--- src/rtl/alu_issue_stage_if.sv ---
// Issue-stage bus: ID-side instruction fields, forwarding sources, flush,
// and the EX-side operand/control outputs with their valid/ready handshake.
interface alu_issue_stage_if #(
  parameter int unsigned DATA_W = 8,
  parameter int unsigned REG_AW = 5
);
  logic              in_valid;
  logic              in_ready;
  logic [1:0]        alu_op;
  logic [2:0]        funct3;
  logic              funct7_5;
  logic              alu_src;
  logic [REG_AW-1:0] rs1_addr;
  logic [REG_AW-1:0] rs2_addr;
  logic [DATA_W-1:0] rs1_data;
  logic [DATA_W-1:0] rs2_data;
  logic [DATA_W-1:0] imm;
  logic              exmem_regwrite;
  logic [REG_AW-1:0] exmem_rd;
  logic [DATA_W-1:0] exmem_result;
  logic              memwb_regwrite;
  logic [REG_AW-1:0] memwb_rd;
  logic [DATA_W-1:0] memwb_result;
  logic              flush;
  logic              out_valid;
  logic              out_ready;
  logic [DATA_W-1:0] data1;
  logic [DATA_W-1:0] data2;
  logic [3:0]        ALU_control;
  logic              illegal_op;

  // Issue stage side.
  modport slave (
    input  in_valid, alu_op, funct3, funct7_5, alu_src, rs1_addr, rs2_addr,
           rs1_data, rs2_data, imm, exmem_regwrite, exmem_rd, exmem_result,
           memwb_regwrite, memwb_rd, memwb_result, flush, out_ready,
    output in_ready, out_valid, data1, data2, ALU_control, illegal_op
  );

  // Pipeline / environment side.
  modport master (
    output in_valid, alu_op, funct3, funct7_5, alu_src, rs1_addr, rs2_addr,
           rs1_data, rs2_data, imm, exmem_regwrite, exmem_rd, exmem_result,
           memwb_regwrite, memwb_rd, memwb_result, flush, out_ready,
    input  in_ready, out_valid, data1, data2, ALU_control, illegal_op
  );
endinterface

--- src/rtl/alu_issue_stage.sv ---
// ID->EX issue register with ALU-control decode, operand forwarding and a
// one-entry skid buffer behind a valid/ready handshake.
// Optional feature macro: FORWARDING_EN (EX/MEM and MEM/WB operand forwarding).
// Without it, operands come only from the register file / immediate.
module alu_issue_stage #(
  parameter int unsigned DATA_W = 8,
  parameter int unsigned REG_AW = 5
) (
  input logic               clk,
  input logic               reset,
  alu_issue_stage_if.slave  bus
);

  localparam logic [3:0] CtrlAnd = 4'b0000;
  localparam logic [3:0] CtrlOr  = 4'b0001;
  localparam logic [3:0] CtrlAdd = 4'b0010;
  localparam logic [3:0] CtrlSub = 4'b0110;
  localparam logic [3:0] CtrlBad = 4'b1111;

  typedef struct packed {
    logic [DATA_W-1:0] d1;
    logic [DATA_W-1:0] d2;
    logic [3:0]        ctrl;
    logic              illegal;
  } entry_t;

  entry_t out_q, out_d, skid_q, skid_d, new_entry;
  logic   out_valid_q, out_valid_d;
  logic   skid_valid_q, skid_valid_d;

  logic              in_ready;
  logic              accept;
  logic              consume;
  logic [3:0]        ctrl_dec;
  logic              illegal_dec;
  logic [DATA_W-1:0] op1;
  logic [DATA_W-1:0] op2_reg;

  // Decode ALUOp/funct3/funct7[5] into the ALU control code.
  always_comb begin
    ctrl_dec    = CtrlBad;
    illegal_dec = 1'b1;
    unique case (bus.alu_op)
      2'b00: begin
        ctrl_dec    = CtrlAdd;
        illegal_dec = 1'b0;
      end
      2'b01: begin
        ctrl_dec    = CtrlSub;
        illegal_dec = 1'b0;
      end
      2'b10, 2'b11: begin
        case (bus.funct3)
          3'b000: begin
            // funct7[5] selects SUB only for R-type.
            ctrl_dec    = (bus.alu_op == 2'b10 && bus.funct7_5) ? CtrlSub : CtrlAdd;
            illegal_dec = 1'b0;
          end
          3'b111: begin
            ctrl_dec    = CtrlAnd;
            illegal_dec = 1'b0;
          end
          3'b110: begin
            ctrl_dec    = CtrlOr;
            illegal_dec = 1'b0;
          end
          default: begin
            ctrl_dec    = CtrlBad;
            illegal_dec = 1'b1;
          end
        endcase
      end
      default: begin
        ctrl_dec    = CtrlBad;
        illegal_dec = 1'b1;
      end
    endcase
  end

`ifdef FORWARDING_EN
  // Operand forwarding; the younger EX/MEM result wins over MEM/WB.
  always_comb begin
    op1     = bus.rs1_data;
    op2_reg = bus.rs2_data;
    if (bus.exmem_regwrite && bus.exmem_rd != '0 && bus.exmem_rd == bus.rs1_addr) begin
      op1 = bus.exmem_result;
    end else if (bus.memwb_regwrite && bus.memwb_rd != '0 && bus.memwb_rd == bus.rs1_addr) begin
      op1 = bus.memwb_result;
    end
    if (bus.exmem_regwrite && bus.exmem_rd != '0 && bus.exmem_rd == bus.rs2_addr) begin
      op2_reg = bus.exmem_result;
    end else if (bus.memwb_regwrite && bus.memwb_rd != '0 && bus.memwb_rd == bus.rs2_addr) begin
      op2_reg = bus.memwb_result;
    end
  end
`else
  // Register-file operands only; forwarding inputs are intentionally ignored.
  always_comb begin
    op1     = bus.rs1_data;
    op2_reg = bus.rs2_data;
  end

  logic unused_fwd;
  assign unused_fwd = ^{bus.rs1_addr, bus.rs2_addr, bus.exmem_regwrite, bus.exmem_rd,
                        bus.exmem_result, bus.memwb_regwrite, bus.memwb_rd,
                        bus.memwb_result};
`endif

  // Assemble the entry captured at accept time.
  always_comb begin
    new_entry.d1      = op1;
    new_entry.d2      = bus.alu_src ? bus.imm : op2_reg;
    new_entry.ctrl    = ctrl_dec;
    new_entry.illegal = illegal_dec;
  end

  assign in_ready = ~skid_valid_q;
  assign accept   = bus.in_valid & in_ready & ~bus.flush;
  assign consume  = out_valid_q & bus.out_ready;

  // Next state for output register and skid entry; skid is only ever full
  // while the output register is full, so the two stay in FIFO order.
  always_comb begin
    out_d        = out_q;
    out_valid_d  = out_valid_q;
    skid_d       = skid_q;
    skid_valid_d = skid_valid_q;
    if (bus.flush) begin
      out_valid_d  = 1'b0;
      skid_valid_d = 1'b0;
    end else if (!out_valid_q || consume) begin
      if (skid_valid_q) begin
        out_d        = skid_q;
        out_valid_d  = 1'b1;
        skid_valid_d = 1'b0;
      end else if (accept) begin
        out_d       = new_entry;
        out_valid_d = 1'b1;
      end else begin
        out_valid_d = 1'b0;
      end
    end else if (accept) begin
      skid_d       = new_entry;
      skid_valid_d = 1'b1;
    end
  end

  // State registers with synchronous reset.
  always_ff @(posedge clk) begin
    if (reset) begin
      out_q        <= '0;
      out_valid_q  <= 1'b0;
      skid_q       <= '0;
      skid_valid_q <= 1'b0;
    end else begin
      out_q        <= out_d;
      out_valid_q  <= out_valid_d;
      skid_q       <= skid_d;
      skid_valid_q <= skid_valid_d;
    end
  end

  assign bus.in_ready    = in_ready;
  assign bus.out_valid   = out_valid_q;
  assign bus.data1       = out_q.d1;
  assign bus.data2       = out_q.d2;
  assign bus.ALU_control = out_q.ctrl;
  assign bus.illegal_op  = out_q.illegal;

endmodule

--- src/flat_wrapper.sv ---
// flat-port wrapper written by rule: the top's interface ports become plain ports
module alu_issue_stage_flat 
#(
  parameter int unsigned DATA_W = 8,
  parameter int unsigned REG_AW = 5
)
  (clk, reset, bus_in_valid, bus_alu_op, bus_funct3, bus_funct7_5, bus_alu_src, bus_rs1_addr, bus_rs2_addr, bus_rs1_data, bus_rs2_data, bus_imm, bus_exmem_regwrite, bus_exmem_rd, bus_exmem_result, bus_memwb_regwrite, bus_memwb_rd, bus_memwb_result, bus_flush, bus_out_ready, bus_in_ready, bus_out_valid, bus_data1, bus_data2, bus_ALU_control, bus_illegal_op);
  alu_issue_stage_if #(.DATA_W(DATA_W), .REG_AW(REG_AW)) bus_i ();
  input logic clk;
  input logic reset;
  input wire logic [$bits(bus_i.in_valid)-1:0] bus_in_valid;
  input wire logic [$bits(bus_i.alu_op)-1:0] bus_alu_op;
  input wire logic [$bits(bus_i.funct3)-1:0] bus_funct3;
  input wire logic [$bits(bus_i.funct7_5)-1:0] bus_funct7_5;
  input wire logic [$bits(bus_i.alu_src)-1:0] bus_alu_src;
  input wire logic [$bits(bus_i.rs1_addr)-1:0] bus_rs1_addr;
  input wire logic [$bits(bus_i.rs2_addr)-1:0] bus_rs2_addr;
  input wire logic [$bits(bus_i.rs1_data)-1:0] bus_rs1_data;
  input wire logic [$bits(bus_i.rs2_data)-1:0] bus_rs2_data;
  input wire logic [$bits(bus_i.imm)-1:0] bus_imm;
  input wire logic [$bits(bus_i.exmem_regwrite)-1:0] bus_exmem_regwrite;
  input wire logic [$bits(bus_i.exmem_rd)-1:0] bus_exmem_rd;
  input wire logic [$bits(bus_i.exmem_result)-1:0] bus_exmem_result;
  input wire logic [$bits(bus_i.memwb_regwrite)-1:0] bus_memwb_regwrite;
  input wire logic [$bits(bus_i.memwb_rd)-1:0] bus_memwb_rd;
  input wire logic [$bits(bus_i.memwb_result)-1:0] bus_memwb_result;
  input wire logic [$bits(bus_i.flush)-1:0] bus_flush;
  input wire logic [$bits(bus_i.out_ready)-1:0] bus_out_ready;
  output wire logic [$bits(bus_i.in_ready)-1:0] bus_in_ready;
  output wire logic [$bits(bus_i.out_valid)-1:0] bus_out_valid;
  output wire logic [$bits(bus_i.data1)-1:0] bus_data1;
  output wire logic [$bits(bus_i.data2)-1:0] bus_data2;
  output wire logic [$bits(bus_i.ALU_control)-1:0] bus_ALU_control;
  output wire logic [$bits(bus_i.illegal_op)-1:0] bus_illegal_op;
  assign bus_i.in_valid = bus_in_valid;
  assign bus_i.alu_op = bus_alu_op;
  assign bus_i.funct3 = bus_funct3;
  assign bus_i.funct7_5 = bus_funct7_5;
  assign bus_i.alu_src = bus_alu_src;
  assign bus_i.rs1_addr = bus_rs1_addr;
  assign bus_i.rs2_addr = bus_rs2_addr;
  assign bus_i.rs1_data = bus_rs1_data;
  assign bus_i.rs2_data = bus_rs2_data;
  assign bus_i.imm = bus_imm;
  assign bus_i.exmem_regwrite = bus_exmem_regwrite;
  assign bus_i.exmem_rd = bus_exmem_rd;
  assign bus_i.exmem_result = bus_exmem_result;
  assign bus_i.memwb_regwrite = bus_memwb_regwrite;
  assign bus_i.memwb_rd = bus_memwb_rd;
  assign bus_i.memwb_result = bus_memwb_result;
  assign bus_i.flush = bus_flush;
  assign bus_i.out_ready = bus_out_ready;
  assign bus_in_ready = bus_i.in_ready;
  assign bus_out_valid = bus_i.out_valid;
  assign bus_data1 = bus_i.data1;
  assign bus_data2 = bus_i.data2;
  assign bus_ALU_control = bus_i.ALU_control;
  assign bus_illegal_op = bus_i.illegal_op;
  alu_issue_stage #(.DATA_W(DATA_W), .REG_AW(REG_AW)) u_core (.clk(clk), .reset(reset), .bus(bus_i));
endmodule
--- config.mk ---
export PLATFORM = asap7
export DESIGN_NAME = alu_issue_stage_flat
export DESIGN_NICKNAME = d
export VERILOG_FILES = /design/src/rtl/alu_issue_stage_if.sv /design/src/rtl/alu_issue_stage.sv /design/src/flat_wrapper.sv
export SDC_FILE = /design/constraint.sdc
export NUM_CORES = 1
export LEC_CHECK = 0
export ABC_AREA = 0
export ABC_CLOCK_PERIOD_IN_PS = 240
export BUFFER_PORTS_ARGS = -buffer_cell BUFx3_ASAP7_75t_R
export CAP_MARGIN = 20
export CORE_ASPECT_RATIO = 0.5
export CORE_UTILIZATION = 35
export CORNER = TC
export CTS_CLUSTER_DIAMETER = 50
export DETAILED_ROUTE_END_ITERATION = 8
export GPL_ROUTABILITY_DRIVEN = 0
export PLACE_DENSITY = 0.63
export SYNTH_ARGS = -nofsm -noshare
export SYNTH_HDL_FRONTEND = slang
export SYNTH_SLANG_ARGS = --single-unit
--- constraint.sdc ---
# times in ps, capacitances in fF
create_clock -name clk -period 240 [get_ports clk]
set_input_delay 12 -clock clk [delete_from_list [all_inputs] [get_ports clk]]
set_output_delay 12 -clock clk [all_outputs]
set_load 1 [all_outputs]
==> flow_summary.toml, run 1 <==
[outcome]
status = "complete, no violations"

[route]
dr_wl_m3_um = 264
ant_nets = 0
drt_pre_antenna_iters = 4
drt_wl_total_um = 594
wl_per_cell_um = 1.65
via_per_inst = 6.29
routed-wl-m4_um = 48
drc = 0
num_vias = 2266
drtIter0Drc = 45
wl_m2_um = 242

[yosys]
synth_top_area_share_pct = 40.8
ys_types = 21
synthMostInstantiatedCell = "DFFHQNx1"
synth-seq-cells = 42
ys_seq_area_share_pct = 40.8
syn_inst = 235
yosysWarnings = 1
netlist_top_cells_count = "42 x DFFHQNx1, 37 x NAND2x1, 30 x INVx1, 30 x OA211x2, 15 x NOR2x1"
synth_top_cell_by_area = "DFFHQNx1"
synth_ff_type = "DFFHQNx1"
syn-num-nets = 309
syn_area_sq_um = 30.0
synth_area_per_cell_sq_um = 0.128
ys_async_sr_fraction_pct = 0
synthTopCellsByArea = "DFFHQNx1 41%, OA211x2 12%, NAND2x1 11%, AOI211x1 5.3%, INVx1 4.4%"

[clock_tree]
cts_sinks = 42
htree_num_levels = 2
cts_setup_buffers = 0
clock_path_buffers = 2
path_clk_slew_ps = 24
cts_made_buffers = 5
cts-root-buf = "BUFx4"
clock_latency_ps = 56
tritoncts = "built"

[flow_run]
max-cap-violations = 0

[pwr]
powerDensity_nw_per_um2 = 11200
combPwrFrac_pct = 17.4
power_leakage_uw = 0.0359
p_clk_share_pct = 31.0
peakVddDrop_v = 0.00378
p_sw_uw = 102
p_sw_share_pct = 23.8
power_frac_seq_pct = 51.6
p_int_uw = 328

[worst_hold_path]
hold_class = "in -> reg"

[floorplan]
initial_core_util_pct = 37.1
ios = 97
die_area_sq_um = 129
placement_rows = 23
dieWidth_um = 15.1
die_h_um = 8.55
core_area_sq_um = 80.8

[timing]
fin_skew_ps = 3.05
post-route-period-util_pct = 94.7
setup_viol = 0
worst_slack_ps = 12.7
rsz0062_at_grt = "false"
tightest_slew_ps = 73.8
slew_violations = 0
final_hold_viol_count = 0
finalCriticalPeriod_ps = 227
fmax_ghz = 4.40
relSlewSlack_pct = 76.9
fin_worst_hold_slack_ps = 2.01

[global_route]
grt_max_degree = 22
grt_use_total_pct = 5.89
grt-ovfl-total = 0
grt_pass1_wl_um = 971
grt_pass1_vias = 2265

[finish]
design_area_sq_um = 38.3
drive_above_1_share_pct = 47.8
area_delta_synth_final_pct = 27.8
n_antenna_cell = 0
nNetsFinal = 387
final_cells = 360

[setup_path]
rrSetupSlack_ps = 13
crit_type = "reg -> reg"
worstReg2RegStart = "u_core.skid_valid_q"
worstSetupEndpoint = "u_core.skid_q[5]"
worstSetupStartpointType = "register"
worstReg2RegEnd = "u_core.skid_q[5]"
path_max_fanout = 21
cp-startpoint = "u_core.skid_valid_q"
cp-end-kind = "register"
critPathArrivalTime_ps = 271
reg2reg_depth = 5
cp.required_ps = 284

[placed_design]
dp_cells = 336
dp_hpwl_um = 452
portBuffers = 58
dpl_cell_area_sq_um = 36.2
dpl_worst_slack_ps = 5.93
## cell families after synthesis
group                  synth area share (%)
AO/OA/AOI/OAI                          26.0
buffers and inverters                  9.29
flip-flops                             40.8
AND/OR/NAND/NOR                        23.9
## critical path: stages, from the launching register on
cell	delay, ps
DFFHQNx2	75
INVx5	10
OR5x1	49
BUFx6f	32
NAND2x1	15
OA211x2	28
## worst min path at each step
stage,startpoint,endpoint,cells after the start
finish,bus_rs1_data[7],u_core.skid_q[20],3
global route,bus_rs1_data[5],u_core.skid_q[18],3
CTS,bus_rs1_data[0],u_core.skid_q[13],3
detailed placement,bus_flush,u_core.bus.out_valid,3
global placement,bus_flush,u_core.bus.out_valid,3
floorplan,bus_flush,u_core.bus.out_valid,2
## power by group through the flow
| stage | clock, uW | sequential, uW | combinational (uW) |
|---|---|---|---|
| detailed placement | 0 | 230 | 71.4 |
| global route | 141 | 222 | 79.0 |
| floorplan | 0 | 230 | 40.8 |
| finish | 133 | 222 | 74.9 |
| CTS | 135 | 222 | 75.5 |
| global placement | 0 | 230 | 70.7 |
## layout make-up
class                           instances  area (sq um)
Clock buffer                            8         0.904
Fill cell                             432          42.5
Inverter                               31          1.41
Multi-Input combinational cell        146          15.0
Sequential cell                        42          12.3
Tap cell                               46          1.34
Timing Repair Buffer                   87          7.44
## sequential cells by signal (all words and copies together), names as in the netlist
signal / cells
u_core.bus.illegal_op: 1
u_core.bus.data2: 8
u_core.bus.out_valid: 1
u_core.skid_q: 20
u_core.bus.ALU_control: 3
u_core.bus.data1: 8
u_core.skid_valid_q: 1
## metrics by stage
step                util [%]  total power (uW)  TNS [ps]
finish                  47.4               430         0
global route            47.4               442         0
CTS                     47.3               432         0
detailed placement      44.8               302         0
global placement        44.8               301         0
floorplan                  -               271     -26.4
## metal layers
layer / global-route usage (%) / part of all wire (%) / vias up
M3: 11.5 / 44 / 112
M7: 0 / 0 / -
M4: 2.50 / 8.1 / 41
M2: 12.2 / 41 / 1160
M5: 2.60 / 6.4 / 0
M6: 0 / 0 / 0
M1: - / - / 953
## timing repair
action | CTS | global route
gates resized for setup | 0 | 1
endpoints found under the hold margin | 19 | 1
setup endpoints to repair | 0 | 2
hold buffers | 15 | 1
## layout by cell type (no fill, tap or decap)
| cell | netlist | routed |
|---|---|---|
| BUFx3 | 1 | 70 |
| DFFHQNx1 | 42 | 41 |
| NAND2x1 | 37 | 37 |
| INVx1 | 30 | 30 |
| OA211x2 | 30 | 30 |
| BUFx2 | 12 | 17 |
| NOR2x1 | 15 | 15 |
| AO21x1 | 11 | 11 |
| OR2x2 | 10 | 10 |
| AOI211x1 | 9 | 9 |
| AND2x2 | 9 | 9 |
| AO32x1 | 8 | 8 |
| BUFx4 | 0 | 5 |
| OA21x2 | 4 | 4 |
| AND3x1 | 4 | 4 |
| AND4x1 | 3 | 3 |
| AO221x1 | 2 | 2 |
| OR3x1 | 2 | 2 |
| INVx5 | 0 | 1 |
| OR5x1 | 1 | 1 |
| AO22x1 | 1 | 1 |
| BUFx10 | 0 | 1 |
| BUFx4f | 0 | 1 |
| BUFx6f | 3 | 1 |
| DFFHQNx2 | 0 | 1 |
(Power assumes the default switching activity.)
==> run 2: changes to the inputs <==
- ABC_CLOCK_PERIOD_IN_PS: 240 -> 230
- PLACE_DENSITY: 0.63 -> 0.61
- clock period: 240 -> 230 ps (I/O delays scaled with it)
==> flow_summary.toml, run 2 (synthesis results as in run 1) <==
[clock_tree]
clock_path_buffers = 2
cts_made_buffers = 5
cts_setup_buffers = 0
cts-root-buf = "BUFx4"
htree_num_levels = 2
cts_sinks = 42
path_clk_slew_ps = 25
tritoncts = "built"
clock_latency_ps = 57

[setup_path]
worstSetupStartpointType = "register"
cp.required_ps = 275
crit_type = "reg -> reg"
critical-path-slowest-cell = "DFFHQNx2"
crit_buf_inv = 2
slowest_delay_ps = 76
critPathArrivalTime_ps = 275
crit_family = "flip-flops"
cp-end-kind = "register"
path_max_fanout = 28
worstPathCellList = "INVx5 > OR5x1 > BUFx6f > NAND2x1 > OA211x2"

[route]
ant_nets = 0
drt_wl_total_um = 600
drc = 0
drt_pre_antenna_iters = 4
wl_per_cell_um = 1.66
via_per_inst = 6.44
drtIter0Drc = 37
num_vias = 2325

[finish]
n_antenna_cell = 0
largest_register_ffs = 20
mostFrequentLayoutCells = "69 x BUFx3, 41 x DFFHQNx1, 37 x NAND2x1, 30 x INVx1, 30 x OA211x2"
final_common_cell = "BUFx3"
area_delta_synth_final_pct = 28.2
postLayoutCoreUtil_pct = 47.6
multiInputGateArea_sq_um = 15.0
top_register = "u_core.skid_q"
ff_latch_area_sq_um = 12.3
drive_above_1_share_pct = 47.9
num-fill-cells = 432
nNetsFinal = 388

[floorplan]
ios = 97
die_h_um = 8.55
dieWidth_um = 15.1
placement_rows = 23
die_area_sq_um = 129
initial_core_util_pct = 37.1
core_area_sq_um = 80.8

[global_route]
busiest_layer = "M2"
m3_usage_pct = 11.6
grt_use_m4_pct = 2.78
grt-ovfl-total = 0
grt_pass1_vias = 2310
grt_max_degree = 29
grt_pass1_wl_mm = 1.00
m2_usage_pct = 12.9
grt_use_total_pct = 6.10

[pwr]
peakVddDrop_v = 0.00378
powerDensity_nw_per_um2 = 11700
power_leakage_uw = 0.0361

[timing]
fmax_ghz = 4.35
relSlewSlack_pct = 70.2
fin_worst_hold_slack_ps = 2.36
final_hold_viol_count = 0
slew_violations = 0
rsz0062_at_grt = "true"
finalCriticalPeriod_ps = 230
post-route-period-util_pct = 99.9
setup_viol = 0
fin_skew_ps = 3.41
tightest_slew_ps = 95.4

[flow_run]
max-cap-violations = 0

[outcome]
status = "complete, no violations"

[worst_hold_path]
hold_class = "in -> reg"

[placed_design]
dp_hpwl_um = 435
portBuffers = 58
==> run 2: cell count changes in the layout (fill, tap and decap cells not counted) <==
| cell | previous run | this run |
|---|---|---|
| BUFx2 | 17 | 18 |
| BUFx3 | 70 | 69 |
| BUFx6f | 1 | 2 |
==> run 2: report_power, final <==
part           internal, uW  switching [uW]  leakage [uW]
clock                  69.7            69.4       0.00111
combinational          46.5            32.1        0.0256
sequential              226            5.32       0.00936
total                   342             107        0.0361
==> run 2: tightest hold or removal path: stages <==
cell and delay, ps:
BUFx2 15, BUFx3 17, OA211x2 30
==> run 2: metrics by stage <==
stage	instance area, sq um	cells	TNS [ps]	worst slack (ps)	total power (uW)
after CTS	38.1	356	0	4.52	451
after global placement	36.3	336	-15.1	-1.95	314
after detailed placement	36.3	336	-20.8	-2.90	315
after floorplan	30.1	235	-126	-12.7	282
final	38.4	361	0	0.324	449
after global routing	38.4	361	-39.8	-6.18	463
==> run 2: routing by layer <==
layer	part of all wire, %	routed length (um)
M2	40	242
M3	44	261
M4	9.8	59
M5	6.2	37
M6	0	0
M7	0	0
==> run 2: repair_timing <==
item | CTS | global route
hold endpoints to repair | 19 | 5
resized for setup | 1 | 0
endpoints found under the setup margin | 13 | 13
hold buffers | 12 | 5
gates cloned | 0 | 0
==> run 2: worst paths after layout <==
kind                                           from                  end  slack (ps)  cells past startpoint
worst max-delay path            u_core.skid_valid_q    u_core.skid_q[10]         0.3                      5
worst min-delay path                bus_rs1_data[4]    u_core.skid_q[17]           2                      3
worst max register to register  u_core.skid_valid_q    u_core.skid_q[10]         0.3                      5
worst min register to register  u_core.bus.data1[1]  u_core.bus.data1[1]          58                      1
==> run 2: layout make-up <==
type                            instances  area share, %
Inverter                               31           3.68
Multi-Input combinational cell        146           38.9
Tap cell                               46           3.49
Sequential cell                        42           31.9
Clock buffer                            8           2.35
Timing Repair Buffer                   88           19.7
